===== src/rtl/clock_divider_bank.sv =====
// clock_divider_bank: shared prescaler feeding NCH independent base-tick dividers.
// Define CLKDIV_RUNTIME_LOAD_EN to enable runtime divisor loads; otherwise divisors are fixed at DIV_INIT.
module clock_divider_bank #(
    parameter int                  CLK_HZ   = 50000000,
    parameter int                  BASE_HZ  = 100,
    parameter int                  NCH      = 4,
    parameter int                  DIVW     = 16,
    parameter logic [NCH*DIVW-1:0] DIV_INIT = {NCH{16'd100}},
    localparam int                 CHW      = (NCH > 1) ? $clog2(NCH) : 1
) (
    input  logic            CLK_50MHz,
    input  logic            rst,
    input  logic            en,
    input  logic            sync_clr,
    input  logic            ld_valid,
    input  logic [CHW-1:0]  ld_ch,
    input  logic [DIVW-1:0] ld_div,
    output logic            ld_ready,
    output logic            base_tick,
    output logic [NCH-1:0]  tick,
    output logic [NCH-1:0]  clk_out
);

    localparam int PRE = CLK_HZ / BASE_HZ;
    localparam int PW  = (PRE > 1) ? $clog2(PRE) : 1;

    generate
        if ((CLK_HZ % BASE_HZ) != 0 || PRE < 2) begin : g_cfg_check
            $error("clock_divider_bank: CLK_HZ must be a multiple of BASE_HZ with PRE >= 2");
        end
    endgenerate

    logic [PW-1:0] r_pre;
    logic          r_base_tick;
    logic          w_adv;

    always_ff @(posedge CLK_50MHz or posedge rst) begin
        if (rst) begin
            r_pre       <= '0;
            r_base_tick <= 1'b0;
        end else if (sync_clr) begin
            r_pre       <= '0;
            r_base_tick <= 1'b0;
        end else if (en && r_pre == PW'(PRE - 1)) begin
            r_pre       <= '0;
            r_base_tick <= 1'b1;
        end else begin
            if (en) begin
                r_pre <= r_pre + PW'(1);
            end
            r_base_tick <= 1'b0;
        end
    end

    assign base_tick = r_base_tick;
    assign w_adv     = en & r_base_tick;

`ifdef CLKDIV_RUNTIME_LOAD_EN
    logic [NCH-1:0] w_pending;
    logic           w_ch_ok;
    logic           w_accept;

    // Requests to channels that do not exist are acknowledged and discarded.
    assign w_ch_ok  = 32'(ld_ch) < NCH;
    assign ld_ready = w_ch_ok ? ~w_pending[ld_ch] : 1'b1;
    assign w_accept = ld_valid & ld_ready & w_ch_ok;
`else
    logic w_unused_ld;

    assign ld_ready    = 1'b0;
    assign w_unused_ld = ^{ld_valid, ld_ch, ld_div};
`endif

    genvar gi;
    generate
        for (gi = 0; gi < NCH; gi++) begin : g_ch
            logic [DIVW-1:0] w_div;
            logic [DIVW-1:0] r_cnt;
            logic            r_tick;
            logic            r_clk;
            logic            w_wrap;

            assign w_wrap = w_adv && (w_div != '0) && (r_cnt == w_div - DIVW'(1));

`ifdef CLKDIV_RUNTIME_LOAD_EN
            logic [DIVW-1:0] r_div;
            logic [DIVW-1:0] r_shadow;
            logic            r_pend;

            // A new divisor only lands on a period boundary so no period is ever truncated.
            always_ff @(posedge CLK_50MHz or posedge rst) begin
                if (rst) begin
                    r_div    <= DIV_INIT[gi*DIVW +: DIVW];
                    r_shadow <= '0;
                    r_pend   <= 1'b0;
                end else if (w_accept && ld_ch == CHW'(gi)) begin
                    r_shadow <= ld_div;
                    r_pend   <= 1'b1;
                end else if (r_pend && (sync_clr || w_div == '0 || w_wrap)) begin
                    r_div  <= r_shadow;
                    r_pend <= 1'b0;
                end
            end

            assign w_div          = r_div;
            assign w_pending[gi]  = r_pend;
`else
            assign w_div = DIV_INIT[gi*DIVW +: DIVW];
`endif

            always_ff @(posedge CLK_50MHz or posedge rst) begin
                if (rst) begin
                    r_cnt  <= '0;
                    r_tick <= 1'b0;
                    r_clk  <= 1'b0;
                end else if (sync_clr) begin
                    r_cnt  <= '0;
                    r_tick <= 1'b0;
                    r_clk  <= 1'b0;
                end else if (!en) begin
                    r_tick <= 1'b0;
                end else if (w_div == '0) begin
                    r_cnt  <= '0;
                    r_tick <= 1'b0;
                    r_clk  <= 1'b0;
                end else if (w_div == DIVW'(1)) begin
                    r_cnt  <= '0;
                    r_tick <= r_base_tick;
                    r_clk  <= r_base_tick;
                end else begin
                    r_tick <= 1'b0;
                    if (r_base_tick) begin
                        if (w_wrap) begin
                            r_cnt  <= '0;
                            r_tick <= 1'b1;
                            r_clk  <= 1'b0;
                        end else begin
                            r_cnt <= r_cnt + DIVW'(1);
                            // Level form keeps the wave correct even right after a divisor change.
                            r_clk <= (r_cnt + DIVW'(1)) >= (w_div >> 1);
                        end
                    end
                end
            end

            assign tick[gi]    = r_tick;
            assign clk_out[gi] = r_clk;
        end
    endgenerate

endmodule


===== config.mk =====
export PLATFORM = ihp-sg13g2
export DESIGN_NAME = clock_divider_bank
export DESIGN_NICKNAME = d
export VERILOG_FILES = /design/src/rtl/clock_divider_bank.sv
export SDC_FILE = /design/constraint.sdc
export NUM_CORES = 1
export LEC_CHECK = 0
export BUFFER_PORTS_ARGS = -buffer_cell sg13g2_buf_1
export CAP_MARGIN = 20
export CORE_ASPECT_RATIO = 0.8
export CORE_MARGIN = 22
export CORE_UTILIZATION = 55
export DETAILED_ROUTE_END_ITERATION = 16
export GPL_TIMING_DRIVEN = 0
export PLACE_DENSITY = 0.81
export SETUP_SLACK_MARGIN = 0.05
export SYNTH_ARGS = -nofsm -noshare
export SYNTH_HDL_FRONTEND = slang
export SYNTH_SLANG_ARGS = --single-unit

===== constraint.sdc =====
create_clock -name CLK_50MHz -period 5.02 [get_ports CLK_50MHz]
set_clock_uncertainty 0.1 [all_clocks]
set_input_delay 0.502 -clock CLK_50MHz [delete_from_list [all_inputs] [get_ports CLK_50MHz]]
set_output_delay 0.502 -clock CLK_50MHz [all_outputs]
set_load 0.02 [all_outputs]

==> results list, run 1 <==
* # H-tree levels: 4
- Clock buffers created by TritonCTS: 17
- Max-fanout violation count: 1
* Total core area: approximately 16000 um^2
* Synthesized cell area: 9163 um^2
* Final routed wire length divided by cell count: between 20 and 25 um
* Clock root buffer master: buf_8
- Leaving out fill and tap cells, the most frequent cell in the layout is nor2_1.
- Setup-violating endpoint count in the final report: 0
- Leaving out fill and tap cells, the most frequent cells in the layout are nor2_1, dfrbpq_1, buf_1.
- Standard-cell rows: 30
* Synth Register Bits: 92
- In the global route stage, overall resource usage came out at 0.06917.
- The finished cells cover around 10000 um^2.
- For this run, the register share of the synthesized area comes to 0.4919.
- Worst stage delay on the critical path: ~0.26 ns
* Count of filler cells inserted in the layout: just under 800
- The tightest min-delay check is of the reg2reg type.
- STA puts the critical path data arrival time at roughly 1.6 ns.
- Routability-driven placement congestion ratio: roughly 0.47
- Chip Width: about 190 um
* Leakage dissipation: around 450 nW
- Source-to-sink clock delay at the later pin of the worst-skew pair: between 0.2 and 0.3 ns
- The most used flip-flop cell after synthesis is dfrbpq_1.
- For this block, the routed nets add up to about 15000 um of wire.
- In this run the count of I/O pins placed on the die edge is 33.
- Number of setup buffers added after CTS: 0
* Cell Area, Placed: roughly 9500 um^2
- Wire length of the first global-routing pass: 24940 um
* Slew margin rel.: 0.8847
* Syn Area/Cell: 16.60 um^2
- Of the cells placed in the final design, the portion with a size suffix greater than 1 is 0.08252.
* Critical Path End Type: register
- Peak fanout along the critical path: 8
- In this run the remaining antenna-violating nets after routing total 0.
* Dpl hpwl: 11240 um
- The detailed router placed about 4000 vias in this run.
- Yosys cell types: 35
- At the end of the flow the core is filled with cells to 0.6283.
- Summed over all failing endpoints, the final setup total negative slack is 0 ns.
* Share of the clock period used by the worst path after layout: 0.3039
- Detail-routed via count per cell: approximately 6.5
- Via count of the first global-routing pass: between 4000 and 5000
* Number of input and output port buffers inserted: 10
* Final net count: 639
- For this design, the slowest cell found on the critical path is nand4_1.
* Outcome: complete, but fails checks
* Number of gates given a new drive strength after cts: 0
- Buffers inserted to repair hold after CTS numbered 0.
- The initial utilization of the core area, before any placement, comes to 0.5611.
- Measured along the y axis, the die boundary spans 159.4 um.
* Signed area change from the synthesized netlist to the final layout: 11.98%
- Clock-pin slew was measured on the worst setup and hold paths at approximately 0.030 ns.
- At the pin with the least slew margin, the transition time is 0.2892 ns.
* Unrepaired setup endpoints after global routing: no
* Overall die area: between 30000 and 40000 um^2
- The hold violation count in the final report is 0.
- CTS tree: done
* Critical path type: in2reg
- For this run the aggregate overflow at the end of global routing stands at 0.
* Sort of element at the start of the critical path: input pin
- Counting every sink on the clock net gives 92.
- Maximum number of pins on one net before global-route repair: 17
- In this run the deepest clock path goes through 2 buffers.
- The initial antenna violation count came to 0.
- Initial DRT Pass Iterations: 4
* Mapped Cells: 552
- The tool flagged a number of max-cap violations equal to 0.
* DR iter-0 viols: between 200 and 250
- Timing would allow up to roughly 660 MHz.
* Synthesized net count: approximately 580
- Across the VDD grid, the largest voltage drop is 6.063 mV.
- Number of pins exceeding their max-slew limit in the final report: 0
- Number of warnings issued by yosys: 1
- The number of antenna diodes in the final layout is 0.
* Total number of tap cells: 0
- STA puts the critical path data required time at 5.09 ns.
- For this run, design rule violations remaining after detail routing come to 0.
* Violated checks: max-fanout violations
- The worst path needs 1.526 ns of the cycle, external delays included.
* Power density cells: around 170 nW/um^2
* Sequence of cells on the critical path: buf_8, buf_16, buf_1, nand4_1, nor4_2, nand2b_2, a221oi_1, nor3_1
kinds of logic (layout without fill, tap and decap cells):
kind of cell,Yosys count,after routing,share of synthesized area
DFF,92,92,0.4919
buffers and inverters,58,124,0.06614
other,1,1,0.0007921
and+or+nand+nor,298,298,0.2947
AOI/OAI and AO/OA,35,35,0.03720
muxes,4,4,0.007921
xor gates and xnor gates,64,64,0.1014
power by group:
part | switching (mW) | internal [mW]
sequential | 0.00170 | 0.995
clock | 0.216 | 0.479
combinational | 0.0238 | 0.00923
total | 0.242 | 1.48
metrics by stage:
| step | power [mW] | std cells | hold slack (ns) | setup WS [ns] |
|---|---|---|---|---|
| after floorplan | 1.028 | 552 | 0.1585 | 2.622 |
| after global placement | 1.037 | 562 | 0.1738 | 1.970 |
| after detailed placement | 1.038 | 597 | 0.1745 | 3.181 |
| after CTS | 1.734 | 618 | 0.1823 | 3.494 |
| after global routing | 1.764 | 618 | 0.1939 | 3.398 |
| final | 1.725 | 618 | 0.1768 | 3.494 |
critical path: cells and delay by family:
| kind | cells | cell delay, ns |
|---|---|---|
| buffers and inverters | 3 | 0.31 |
| and+or+nand+nor | 4 | 0.63 |
| AOI/OAI and AO/OA | 1 | 0.16 |
path summary, 6_finish.rpt:
| kind | startpoint | endpoint | slack (ns) | cells after the start |
|---|---|---|---|---|
| setup reg to reg | g_ch[0].r_cnt[2] | g_ch[0].r_cnt[8] | 3.53 | 8 |
| setup / recovery | en | g_ch[1].r_cnt[6] | 3.49 | 8 |
| max in group asynchronous | rst | g_ch[2].r_cnt[14] | 3.78 | 5 |
| hold / removal | g_ch[0].r_clk | g_ch[0].r_clk | 0.18 | 2 |
| hold reg to reg | g_ch[0].r_clk | g_ch[0].r_clk | 0.18 | 2 |
| min in group asynchronous | rst | g_ch[1].r_cnt[14] | 0.68 | 4 |
per-layer routing:
layer   wire length, um  share of wire  up-vias  global-route usage
Metal1                -              -     2063                   -
Metal2             7839           0.52     1834              0.1730
Metal3             6656           0.44      112              0.1108
Metal4              571          0.038        2                   0
Metal5               29         0.0019        -                   0
cell usage after synthesis, drive strengths merged, types with 3 or more instances:
library cell  instances  area [um^2]
buf                  45        535.2
and3                  8        101.6
xnor2                19        275.8
and2                  8        72.58
nand3b                4        50.80
nor3                 22        235.9
or3                   3        38.10
xor2                 45        653.2
nor2                 99        718.5
nand2                53        388.3
nor4                 20        272.2
nand4                27        293.9
nor2b                 4        36.29
and4                  4        58.06
or2                   5        45.36
nand3                31        281.2
mux2                  4        72.58
a22oi                 8        86.79
nand2b                9        92.53
o21ai                13        117.9
dfrbpq               92         4507
a21oi                12        108.9
inv                  13        70.76
final cells by class:
type | count | area [um^2] | area share
tie | 1 | 7.258 | 0.0007073
buffer | 45 | 535.2 | 0.05217
clock buffer | 17 | 749.3 | 0.07303
sequential | 92 | 4507 | 0.4393
clock inverter | 4 | 21.77 | 0.002122
inverter | 13 | 70.76 | 0.006897
multi-input combinational | 401 | 4042 | 0.3940
timing repair buffer | 45 | 326.6 | 0.03183
sequential cells by signal, summed over array words and instances, names as in the netlist:
| name | flops |
|---|---|
| r_pre | 19 |
| g_ch.r_cnt | 64 |
| g_ch.r_tick | 4 |
| g_ch.r_clk | 4 |
| base_tick | 1 |
No activity file was read; power rests on OpenSTA's default activity.
==> run 2: changes to the inputs <==
ABC_AREA = 1   (was default)
PLACE_DENSITY = 0.82   (was 0.81)
clock period = 1.5 ns   (was 5.02 ns; I/O delays follow)
==> results list, run 2 <==
* Standard-cell rows: 30 (unchanged)
- Clock buffers created by TritonCTS: 17 (unchanged)
- Number of flip-flops in the largest register: 64 (unchanged)
- The leakage component of the power was 391.5 nW (-12%).
- Share of the clock period used by the worst path after layout: 1.232
- The gate count after technology mapping is 624 (+13%).
- F_max: approximately 540 MHz
- ANT nets after route: 0 (unchanged)
- The number of tap instances was 0 (unchanged).
* CP endpoint: g_ch[0].r_clk
- The total cell area at the placement stage is 9442 um^2 (-0.50%).
- Peak fanout along the critical path: 3 (-5)
- The final reports fail on max-fanout violations, negative setup slack.
- Total track usage: 0.08735 (+0.01818)
* Worst flop-to-flop path startpoint: g_ch[0].r_cnt[0]
* Vias: 5149 (+28%)
- Clock root buffer master: buf_8
- Sort of element at the start of the critical path: register
- Sequence of cells on the critical path: nand3_1, buf_2, nor3_2, nand3_1, nor2_2, nand3_1, buf_2, xnor2_1, nor2_2, nand2_2, nor2_2, nand2_2, nor2_2, nand2_2, nand2_2, nand2_2
- Relative to the synthesized area, the layout overhead comes to 24.90%.
- The register-to-register setup slack was -0.35 ns (-3.88 ns).
* Most frequently used cell type in the post-synthesis netlist: nand2_1
- Critical path data arrival time: 1.93 ns (+0.34 ns)
* Dpl hpwl: 12590 um (+12%)
* Max-fanout violation count: 1 (unchanged)
- Unrepaired setup endpoints after global routing: yes
- The final wirelength came to 20750 um (+37%).
- Proportion of layout cells with a drive suffix above 1: 0.1947 (+0.1122)
* Count of hold-fix buffers inserted at cts: 0 (unchanged)
- TritonCTS built the clock tree.
- The fill cell instance count of the final layout was 715 (-9.3%).
- Primary FF master, synth: dfrbpq_1
* Initial core utilization: 0.5586 (-0.002471)
- Final worst slack: -0.3479 ns (-3.842 ns)
- Summed area of non-filler cells in the final layout: 11360 um^2 (+11%)
- Synthesized net count: 647 (+13%)
- The number of distinct library cell variants in the gate-level netlist after synthesis came to 27 (-23%).
- The DRC violations left was 0 (unchanged).
- The total power came to 5.888 mW (+240%).
- The count of antenna diodes in the layout was 0 (unchanged).
* Chip Width: 187.8 um (-0.29%)
- Most frequent CP cell: nand2_2
- The register bit total from synthesis was 92 (unchanged).
- The required arrival time at the worst endpoint came to 1.58 ns (-3.51 ns).
* Final Hold Vio Count: 0 (unchanged)
* Peak supply drop: 12.41 mV (+100%)
- Crit path max-delay family: simple AND/OR/NAND/NOR gates
- Final core utilization: 0.6978 (+0.06944)
- Clk pin slew, worst setup/hold paths: 0.03 ns (about the same)
* FF+latch area: 4538 um^2 (+0.68%)
* Area of combinational cells with multiple inputs: 4229 um^2 (+4.6%)
- Commonest non-fill, non-tap cell in the layout: buf_1
- Leading post-synthesis cells by cell area: dfrbpq_1, nand2_1, o21ai_1
* Cell type of the slowest stage on the worst timing path: dfrbpq_2
* Most frequent cells in the layout: buf_1, nand2_1, dfrbpq_1
- The count of input and output buffers is 11 (+1).
* Number of warnings issued by yosys: 1 (unchanged)
* Height of the chip: 159 um (-0.28%)
- The initial antenna violation count was 0 (unchanged).
* # H-tree levels: 4 (unchanged)
- Power density cells: 518.5 nW/um^2 (+210%)
- The synthesized area is 9092 um^2 (-0.77%).
- Number of buffer and inverter stages on the critical path: 2 (-1)
- Slew margin rel.: 0.8898 (+0.005146)
* Critical path startpoint: g_ch[0].r_cnt[0]
- Grt ovf: 0 (unchanged)
- Crit path depth: 16 (+8)
- Setup-violating endpoint count in the final report: 24 (+24)
- The final-report max-slew violation count is 0 (unchanged).
- Critical path type: reg2reg
* Fraction of synthesized cell area taken by the top area cell type: 0.4957 (+0.003818)
- Max-capacitance violation count: 0 (unchanged)
- Top cell types by occurrence after synthesis: nand2_1, dfrbpq_1, inv_1
- Depth of the worst register-to-register path: 16 (+8)
- The largest registers in the layout are g_ch.r_cnt: 64 flops, r_pre: 19 flops.
* Overall die area: 29850 um^2 (-0.57%)
- The routability-driven placement congestion ratio came to 0.4722 (-0.48%).
* Initial DRT Pass Iterations: 5 (+1)
- The worst hold path belongs to the class in2reg.
* Via count of the first global-routing pass: 4846 (+19%)
- Maximum number of pins on one net before global-route repair: 17 (unchanged)
- DR iter-0 viols: 455 (+110%)
* Outcome: complete, but fails checks
* Pin slew with the least headroom to its limit: 0.2763 ns (-0.01290 ns)
* Total core area: 16280 um^2 (-0.33%)
* Final period demand of the worst path: roughly 1.8 ns
- The ratio of routed vias to standard cells came to 6.469 (-0.33%).
- The TritonCTS sink count was 92 (unchanged).
* Wire length of the first global-routing pass: 30720 um (+23%)
- The endpoint identified for the worst register-to-register timing path is g_ch[0].r_clk.
* Proportion of synthesized chip area in sequential cells: 0.4957 (+0.003818)
* Register containing the most flip-flops in the final layout: g_ch.r_cnt
- Clock tree buffer depth: 2 (unchanged)
* Worst stage delay on the critical path: 0.19 ns (-0.07 ns)
- The number of placed I/O pins came to 33 (unchanged).
- STA classifies the critical path endpoint as a register.
* Final routed wire length divided by cell count: 26.07 um (+6.7%)
* Top cell type by total area after synthesis: dfrbpq_1
* Syn Area/Cell: 14.57 um^2 (-12%)
- Source-to-sink clock delay at the later pin of the worst-skew pair: 0.29 ns (about the same)
- Final net count: 808 (+26%)
==> run 2: cell type report <==
class | count | area share
flip-flops and latches | 92 | 0.3996
multi-input cells | 435 | 0.3724
repair buffers | 142 | 0.1010
clock buffers | 26 | 0.07174
inverters | 71 | 0.03627
plain buffers | 25 | 0.01646
clock inverters | 4 | 0.001917
tie cells | 1 | 0.0006391
==> run 2: worst reg2reg max path, stage delays in order, from the launching register on <==
cell	delay [ns]
dfrbpq_2	0.19
nand3_1	0.10
buf_2	0.11
nor3_2	0.10
nand3_1	0.15
nor2_2	0.09
nand3_1	0.17
buf_2	0.13
xnor2_1	0.12
nor2_2	0.08
nand2_2	0.06
nor2_2	0.08
nand2_2	0.07
nor2_2	0.08
nand2_2	0.06
nand2_2	0.04
nand2_2	0.04
==> run 2: cells by family (layout without fill, tap and decap cells) <==
group | Yosys count | in the layout | synth area share
other | 1 | 1 | 0.0007983
buffers and inverters | 96 | 268 | 0.06286
xor gates and xnor gates | 38 | 38 | 0.06067
DFF | 92 | 92 | 0.4957
AOI/OAI and AO/OA | 86 | 86 | 0.08800
and+or+nand+nor | 311 | 311 | 0.2920
==> run 2: timing repair <==
action	CTS	global route
pin swaps	38	43
gates resized for setup	39	59
endpoints found under the setup margin	68	60
setup buffers	84	39
cloned	0	0
==> run 2: layer usage <==
metal	up-vias	part of all wire	track usage	wire length (um)
Metal1	2446	-	-	-
Metal2	2396	0.51	0.2214	10550
Metal3	299	0.40	0.1316	8324
Metal4	8	0.086	0.008062	1785
Metal5	-	0.0043	0	90
==> run 2: worst min path at each step <==
stage | cells past startpoint | from | slack (ns) | endpoint
global route | 3 | en | 0.07 | r_pre[1]
global placement | 2 | r_pre[16] | 0.17 | r_pre[16]
finish | 3 | en | 0.08 | r_pre[1]
CTS | 3 | en | 0.06 | r_pre[1]
floorplan | 2 | r_pre[16] | 0.16 | r_pre[16]
detailed placement | 2 | r_pre[16] | 0.18 | r_pre[16]
==> run 2: where the power goes <==
group,internal (mW),total (mW),switching (mW)
combinational,0.0252,0.119,0.0935
clock,1.67,2.44,0.771
sequential,3.33,3.33,0.00159
==> run 2: stage by stage <==
| stage | std cells | hold slack [ns] | setup WS [ns] | TNS, ns |
|---|---|---|---|---|
| 2_1_floorplan | 624 | 0.1617 | -0.1438 | -0.7518 |
| 3_3_place_gp | 635 | 0.1706 | -0.3437 | -20.32 |
| 3_5_place_dp | 667 | 0.1772 | -0.4622 | -17.77 |
| 4_1_cts | 777 | 0.06349 | -0.2203 | -1.650 |
| 5_1_grt | 796 | 0.06704 | -0.4307 | -6.565 |
| 6_report | 796 | 0.08180 | -0.3479 | -3.658 |
